File: config.mk
export PLATFORM = asap7
export DESIGN_NAME = memory_stage_p
export DESIGN_NICKNAME = d
export VERILOG_FILES = /design/src/rtl/memory_stage_p.sv
export SDC_FILE = /design/constraint.sdc
export NUM_CORES = 2
export LEC_CHECK = 0
export BUFFER_PORTS_ARGS = -buffer_cell BUFx4_ASAP7_75t_R
export CAP_MARGIN = 15
export CORE_ASPECT_RATIO = 2
export CORE_MARGIN = 0.75
export CORE_UTILIZATION = 57
export CORNER = TC
export DETAILED_ROUTE_END_ITERATION = 10
export GPL_TIMING_DRIVEN = 0
export MAX_ROUTING_LAYER = M5
export PLACE_DENSITY_LB_ADDON = 0.25
export SYNTH_ARGS = -nofsm -noshare
export SYNTH_HDL_FRONTEND = slang
export SYNTH_SLANG_ARGS = --single-unit
export TNS_END_PERCENT = 50
File: constraint.sdc
# times in ps, capacitances in fF
create_clock -name clk -period 440 [get_ports clk]
set_input_delay 66 -clock clk [delete_from_list [all_inputs] [get_ports clk]]
set_output_delay 66 -clock clk [all_outputs]
set_load 3 [all_outputs]
File: src/rtl/memory_stage_p.sv
// memory_stage_p
//   MEM stage of the pipelined MIPS core, between EX and WB. It owns the data
//   RAM, performs byte/half/word loads and stores, flags misaligned accesses,
//   and can add MEM_LAT wait cycles per access. While it waits it raises
//   MemBusy so the hazard unit can stall the rest of the pipeline.
//
// Parameters
//   ADDR_W   word-address bits, RAM depth is 2**ADDR_W words of 32 bits
//   MEM_LAT  extra wait cycles per load/store (0..7)
//
// Ports
//   clk, reset            clock and synchronous active-high reset
//   flush                 squashes the ME registers and any in-flight access
//   AnyStall              pipeline stall from the hazard unit
//   Result_EX, WrDat_EX   byte address / ALU result and store data from EX
//   RegWrite_EX, MemToReg_EX, MemWrite_EX, MemSize_EX, MemSigned_EX,
//   WriteReg_EX           EX control fields
//   RdDat_ME, Result_ME, WriteReg_ME, RegWrite_ME, MemToReg_ME, MisAlign_ME
//                         registered ME pipeline outputs
//   MemBusy               combinational stall request to the hazard unit
module memory_stage_p #(
  parameter int ADDR_W  = 6,
  parameter int MEM_LAT = 0
) (
  input  logic        clk,
  input  logic        reset,
  input  logic        flush,
  input  logic        AnyStall,
  input  logic [31:0] Result_EX,
  input  logic [31:0] WrDat_EX,
  input  logic        RegWrite_EX,
  input  logic        MemToReg_EX,
  input  logic        MemWrite_EX,
  input  logic [1:0]  MemSize_EX,
  input  logic        MemSigned_EX,
  input  logic [4:0]  WriteReg_EX,
  output logic [31:0] RdDat_ME,
  output logic [31:0] Result_ME,
  output logic [4:0]  WriteReg_ME,
  output logic        RegWrite_ME,
  output logic        MemToReg_ME,
  output logic        MisAlign_ME,
  output logic        MemBusy
);

  typedef enum logic [1:0] {IDLE, WAIT, DONE} state_t;

  localparam bit         HAS_LAT  = (MEM_LAT > 0);
  localparam logic [2:0] LAT_INIT = HAS_LAT ? 3'(MEM_LAT - 1) : 3'd0;

  logic [31:0]       ram [2**ADDR_W];
  state_t            state;
  logic [2:0]        cnt;
  logic [31:0]       holdQ;

  logic [ADDR_W-1:0] wordIdx;
  logic [1:0]        lane;
  logic              access;
  logic              misAlign;
  logic              startWait;
  logic              commit;
  logic              ramWe;
  logic              meLoad;
  logic              meMis;
  logic [31:0]       meRd;
  logic [31:0]       rdWord;
  logic [7:0]        byteVal;
  logic [15:0]       halfVal;
  logic [31:0]       loadData;
  logic [31:0]       storeData;

  // Address decode and misalignment: halves need a[0]=0, words need a[1:0]=0.
  always_comb begin
    wordIdx   = Result_EX[ADDR_W+1:2];
    lane      = Result_EX[1:0];
    access    = MemToReg_EX | MemWrite_EX;
    misAlign  = access & (((MemSize_EX == 2'b01) & lane[0]) |
                          (MemSize_EX[1] & (lane != 2'b00)));
    startWait = HAS_LAT & access & ~misAlign;
    commit    = (state == WAIT) & (cnt == 3'd0);
  end

  // Load path: pick the addressed lane(s) out of the word, then extend.
  // Store path: read-modify-write merge of the new lane(s) into the old word.
  always_comb begin
    rdWord    = ram[wordIdx];
    byteVal   = rdWord[{lane, 3'b000} +: 8];
    halfVal   = rdWord[{lane[1], 4'b0000} +: 16];
    loadData  = rdWord;
    storeData = rdWord;
    case (MemSize_EX)
      2'b00: begin
        loadData = {{24{MemSigned_EX & byteVal[7]}}, byteVal};
        storeData[{lane, 3'b000} +: 8] = WrDat_EX[7:0];
      end
      2'b01: begin
        loadData = {{16{MemSigned_EX & halfVal[15]}}, halfVal};
        storeData[{lane[1], 4'b0000} +: 16] = WrDat_EX[15:0];
      end
      default: begin
        loadData  = rdWord;
        storeData = WrDat_EX;
      end
    endcase
  end

  // Handshake decisions. An IDLE store only writes when it retires in the
  // same cycle (no latency, not stalled); a latency store writes only at the
  // commit point, so a flush or reset before commit drops it cleanly.
  always_comb begin
    MemBusy = ~reset & (((state == IDLE) & startWait) |
                        ((state == WAIT) & (cnt != 3'd0)));
    ramWe   = ~reset & ~flush & MemWrite_EX &
              (((state == IDLE) & ~startWait & ~AnyStall & ~misAlign) | commit);
    meLoad  = ~AnyStall & (((state == IDLE) & ~startWait) | commit | (state == DONE));
    meRd    = (state == DONE) ? holdQ : loadData;
    meMis   = (state == IDLE) & misAlign;
  end

  // Data RAM, intentionally without reset.
  always_ff @(posedge clk) begin
    if (ramWe) begin
      ram[wordIdx] <= storeData;
    end
  end

  // Access FSM and ME pipeline registers. A misaligned access never writes
  // back, so its RegWrite is dropped here rather than in WB.
  always_ff @(posedge clk) begin
    if (reset) begin
      state       <= IDLE;
      cnt         <= 3'd0;
      holdQ       <= 32'd0;
      RdDat_ME    <= 32'd0;
      Result_ME   <= 32'd0;
      WriteReg_ME <= 5'd0;
      RegWrite_ME <= 1'b0;
      MemToReg_ME <= 1'b0;
      MisAlign_ME <= 1'b0;
    end else if (flush) begin
      state       <= IDLE;
      cnt         <= 3'd0;
      RdDat_ME    <= 32'd0;
      Result_ME   <= 32'd0;
      WriteReg_ME <= 5'd0;
      RegWrite_ME <= 1'b0;
      MemToReg_ME <= 1'b0;
      MisAlign_ME <= 1'b0;
    end else begin
      case (state)
        IDLE: begin
          if (startWait) begin
            cnt   <= LAT_INIT;
            state <= WAIT;
          end
        end
        WAIT: begin
          if (cnt != 3'd0) begin
            cnt <= cnt - 3'd1;
          end else begin
            holdQ <= loadData;
            state <= AnyStall ? DONE : IDLE;
          end
        end
        DONE: begin
          if (!AnyStall) begin
            state <= IDLE;
          end
        end
        default: state <= IDLE;
      endcase
      if (meLoad) begin
        RdDat_ME    <= meRd;
        Result_ME   <= Result_EX;
        WriteReg_ME <= WriteReg_EX;
        RegWrite_ME <= RegWrite_EX & ~meMis;
        MemToReg_ME <= MemToReg_EX;
        MisAlign_ME <= meMis;
      end
    end
  end

endmodule
* Word-level counts from Yosys, hierarchy flattened
Memories as Yosys holds them, arrays and structs flattened. Index checks and enable logic that the tools add are counted.
Storage, ports and cells: output and inout bits 73, input bits 79, memories 1, memory bits (writable) 2048, word-level logic and storage cells 72, register bits after elaboration 109
Cells by class: shifts and indexed selects 6, multiplexer cells 11, reductions and logical operators 9, add/subtract/negate cells 3, eq/ne operators 5, bitwise logic cells 28
Memories:
- ram | depth 64, bits a word 32, read ports 1, clocked after memory_dff 0, write ports 1, RTL line 51 | logic [31:0] ram [2**ADDR_W];
Operators with widths (count):
- case mux 32 bit (2 select lines) | 2
- bitwise mux 32 bit | 2
- two-way mux 32 bit | 1
- variable shift 16 x 7 -> 32 bit (first input constant) | 1
- variable shift 8 x 7 -> 32 bit (first input constant) | 1
- variable part select 16 x 7 -> 32 bit | 1
- variable part select 32 x 6 -> 16 bit | 1
- variable part select 32 x 6 -> 8 bit | 1
- variable part select 8 x 7 -> 32 bit | 1
- bitwise AND 1 bit | 16
- negation 5 -> 7 bit | 2
- NOT 1 bit | 7
- two-way mux 2 bit | 3
- case mux 2 bit (3 select lines) | 1
- AND reduction 3 bit | 2
- OR 1 bit | 5
- == test 2 x 1 -> 1 bit (second input constant) | 2
- logical NOT 2 bit | 2
- inequality test 2 bit (second input constant) | 2
- logical NOT 3 bit | 1
- nonzero test 3 bit | 1
- subtractor 3 x 1 -> 3 bit (second input constant) | 1
- == test 2 bit (second input constant) | 1
- two-way mux 1 bit | 2
- 3 further kinds | 3

* Longest topological paths before layout
word-level depth 10, gate-level depth with buffers 16, depth with buffers taken out 9

* Worst setup path before layout
Ideal clock, no wire load.
path type input to register, start point input Result_EX[2], end point memory ram[46][14], library setup time 18.1 ps, path buffers 7, setup slack -17.4 ps, cell stages on the path 14, arrival time 439.3 ps, required time 421.9 ps, path through BUFx12f > BUFx12f > BUFx2 > BUFx2 > BUFx2 > OA33x2 > OA211x2 > OA222x2 > NAND3x1 > AOI21x1 > BUFx3 > BUFx3 > NAND2x1 > OA21x2
On the way: cells in the longest elaborated chain, start to end 3, elaborated cells between the ends (all ways) 4, classes of those cells mux: 3; memory: 1
Ends and longest elaborated chain:
- from (decl) | RTL line 29 | input logic [31:0] Result_EX,
- memory read (64 x 32 bit)
- bitwise mux 32 bit (on tied branches) | RTL line 98, 94
- case mux 32 bit (2 select lines) | RTL line 91 | case (MemSize_EX)
- to (decl) | RTL line 51
Parallel ways exist; a longest one is shown, timed or not.

* Final worst setup path
start point input Result_EX[3], end point memory ram[44][14]
The elaborated chain is that of the path after synthesis.

==> impl_metrics.toml <==
[floorplan]
die_x_um = 36.7
ios = 152
rows = 260
coreArea_um2 = 2470
initial_utilization_pct = 57.1
die_y_um = 71.8
dieArea_um2 = 2630

[synth]
syn_area_um2 = 1410
yosys_register_bits = 2120
async_reset_ff_share_pct = 0
synth_seq_area_share_pct = 43.9
synth_fp_nets = 10500
syn_inst = 10400
synth_warnings = 1
ys.flop_type = "DFFHQNx1"
synth.distinct_cells = 47
avgSynthCellArea_um2 = 0.135

[final_layout]
diodes = 0
final_area_um2 = 1600
area_growth_pct = 13.3
drive_above_1_share_pct = 41.9
final_util_pct = 64.7
nets = 11200

[clock_tree]
cts_tree = "done"
cts.sinks = 2120
clock_path_buffers = 3
clkTransAtPathRegs_ps = 18
h-tree-depth = 3
clock_latency_ps = 125
cts-root-buf = "BUFx16f"
cts_made_buffers = 94

[worst_hold_path]
hp-class = "input pin to flop"
min_from = "Result_EX[10]"

[critical_path]
end_kind = "flop"
cp.arrival_ps = 616
worst-setup-path-type = "input pin to flop"
reg2reg_from = "ram[22][26]"
startpoint = "Result_EX[3]"
startpoint_type = "input pin"
critPathMaxFanout = 10
crit_top_cell = "BUFx12f"
cpPeakStageDelay_ps = 73
critical_path.slowest_cell = "OA211x2"
path_cells = "BUFx12f, INVx2, BUFx6f, BUFx6f, BUFx12f, BUFx12f, BUFx4f, OA211x2, OA222x2, NAND3x2, AOI21x1, BUFx6f, BUFx12f, BUFx12f, NAND2x2, OA21x2"
crit_required_ps = 535

[pwr]
leakage_nw = 1690
powerDensity_nw_per_um2 = 8210
total_power_w = 0.0131
ir_drop_mv = 5.47

[sta]
max_slew_margin_pct = 45.7
setup_viol = 2080
hold_slack_ps = 12.3
timing.final.ws_setup_ps = -80.9
fin_skew_ps = 19.3
slew_viol_final = 0
layout_min_cycle_time_ps = 521
tightest_slew_ps = 174
fin_crit_sh_pct = 118
max_freq_mhz = 1920
finalHoldViolCount = 0
rsz0062_at_grt = "yes"

[routing]
drt-initial-drc-count = 3818
via_per_inst = 10.5
wl_m4_um = 13200
first_pass_iters = 8
routed_wl_um = 73700
m3_length_um = 31900
drt-m2-wl_um = 14700
detailroute.via_count = 125000
avgRoutedWirePerCell_um = 6.24
ant_nets = 0
drc = 0

[global_route]
grt_max_degree = 29
overflow = 0
grt_pass1_vias = 98000
grt_pass1_wl_um = 90700
grt_usage_pct = 41.3

[placed_design]
post-place-ws_ps = -334
dp_hpwl_um = 51400
gp_congestion = 0.931
port_buffers = 147
placed_area_um2 = 1450

[job]
cap_violations = 0

[run_status]
violations = "negative setup slack"
outcome = "finished, violations left"
-- area by class of cell --
type                            instances  area [um2]
Buffer                               1019         124
Clock buffer                          148        53.2
Clock inverter                         24        3.12
Fill cell                           12000         871
Inverter                              510        22.5
Multi-Input combinational cell       6769         690
Sequential cell                      2120         618
Tap cell                              651        19.0
Tie cell                                1      0.0437
Timing Repair Buffer                  574        66.2
-- synth_stat cells, drive strengths merged (51+ instances only) --
library cell / count / area [um2]
DFFHQN: 2120 / 618
OA21: 1584 / 162
OR4: 63 / 6.43
OA222: 79 / 13.8
OA31: 51 / 11.2
OA211: 257 / 30.0
AO221: 105 / 15.3
OA22: 165 / 24.1
NOR2: 550 / 48.2
AND3: 105 / 9.19
AO21: 802 / 70.2
AOI21: 98 / 11.4
BUF: 1032 / 82.3
AO222: 61 / 10.7
OR2: 106 / 9.27
INV: 510 / 22.4
AND2: 471 / 41.4
OAI22: 255 / 37.2
OR3: 152 / 13.3
NAND2: 1682 / 147
-- routing by layer --
layer	GRT usage [%]	part of all wire [%]
M7	-	0
M6	-	0
M5	33.1	19
M4	15.3	18
M3	61.1	43
M2	48.7	20
-- power by group --
group          internal [W]  switching (W)
Clock               0.00273        0.00213
Sequential          0.00587      0.0000936
Combinational      0.000950        0.00132
Total               0.00955        0.00354
-- cells in the final DEF, fill, tap and decap left out, types with 255 or more instances in the layout --
| cell type | Yosys | routed |
|---|---|---|
| AND2x2 | 468 | 460 |
| AO21x1 | 800 | 787 |
| BUFx2 | 856 | 533 |
| BUFx3 | 137 | 349 |
| DFFHQNx1 | 2120 | 2120 |
| INVx1 | 507 | 506 |
| NAND2x1 | 1677 | 1659 |
| NOR2x1 | 549 | 536 |
| OA211x2 | 257 | 257 |
| OA21x2 | 1584 | 1584 |
| OAI22x1 | 255 | 255 |
-- flip-flops by register name (all words and copies together) (netlist names) --
| name | count |
|---|---|
| Result_ME | 32 |
| ram | 2048 |
| MisAlign_ME | 1 |
| RdDat_ME | 32 |
| WriteReg_ME | 5 |
| MemToReg_ME | 1 |
| RegWrite_ME | 1 |
-- per-stage QoR --
stage,instances,setup TNS [ps]
final,11800,-107876
after global routing,11800,-60000
after CTS,11700,-19433
after detailed placement,11200,-561336
after global placement,11200,-567710
after floorplan,10400,-1931
-- worst paths after layout --
kind,end,slack [ps],cells past startpoint
min reg2reg,ram[5][9],53,1
max reg2reg,ram[54][26],-64,11
min,Result_ME[10],12,3
max,ram[44][14],-81,16
-- repair_timing --
item	CTS	global route
setup buffers	258	82
resized for setup	1346	262
hold endpoints to repair	29	0
cloned	34	27
setup endpoints to repair	2080	2067
pin swaps	112	51
hold buffers	29	0
-- logic make-up (layout without fill, tap and decap cells) --
group	after synthesis	after routing	synth area share [%]
other	1	1	0.00310
and+or+nand+nor	3172	3172	19.9
buffers and inverters	1542	2275	7.43
AOI/OAI and AO/OA	3597	3597	28.8
DFF	2120	2120	43.9
-- worst max-delay path: cells and delay by family --
family	cells	cell delay, ps
AO/OA/AOI/OAI	4	170
buffers and inverters	10	252
AND/OR/NAND/NOR	2	37
(Power assumes the default switching activity.)
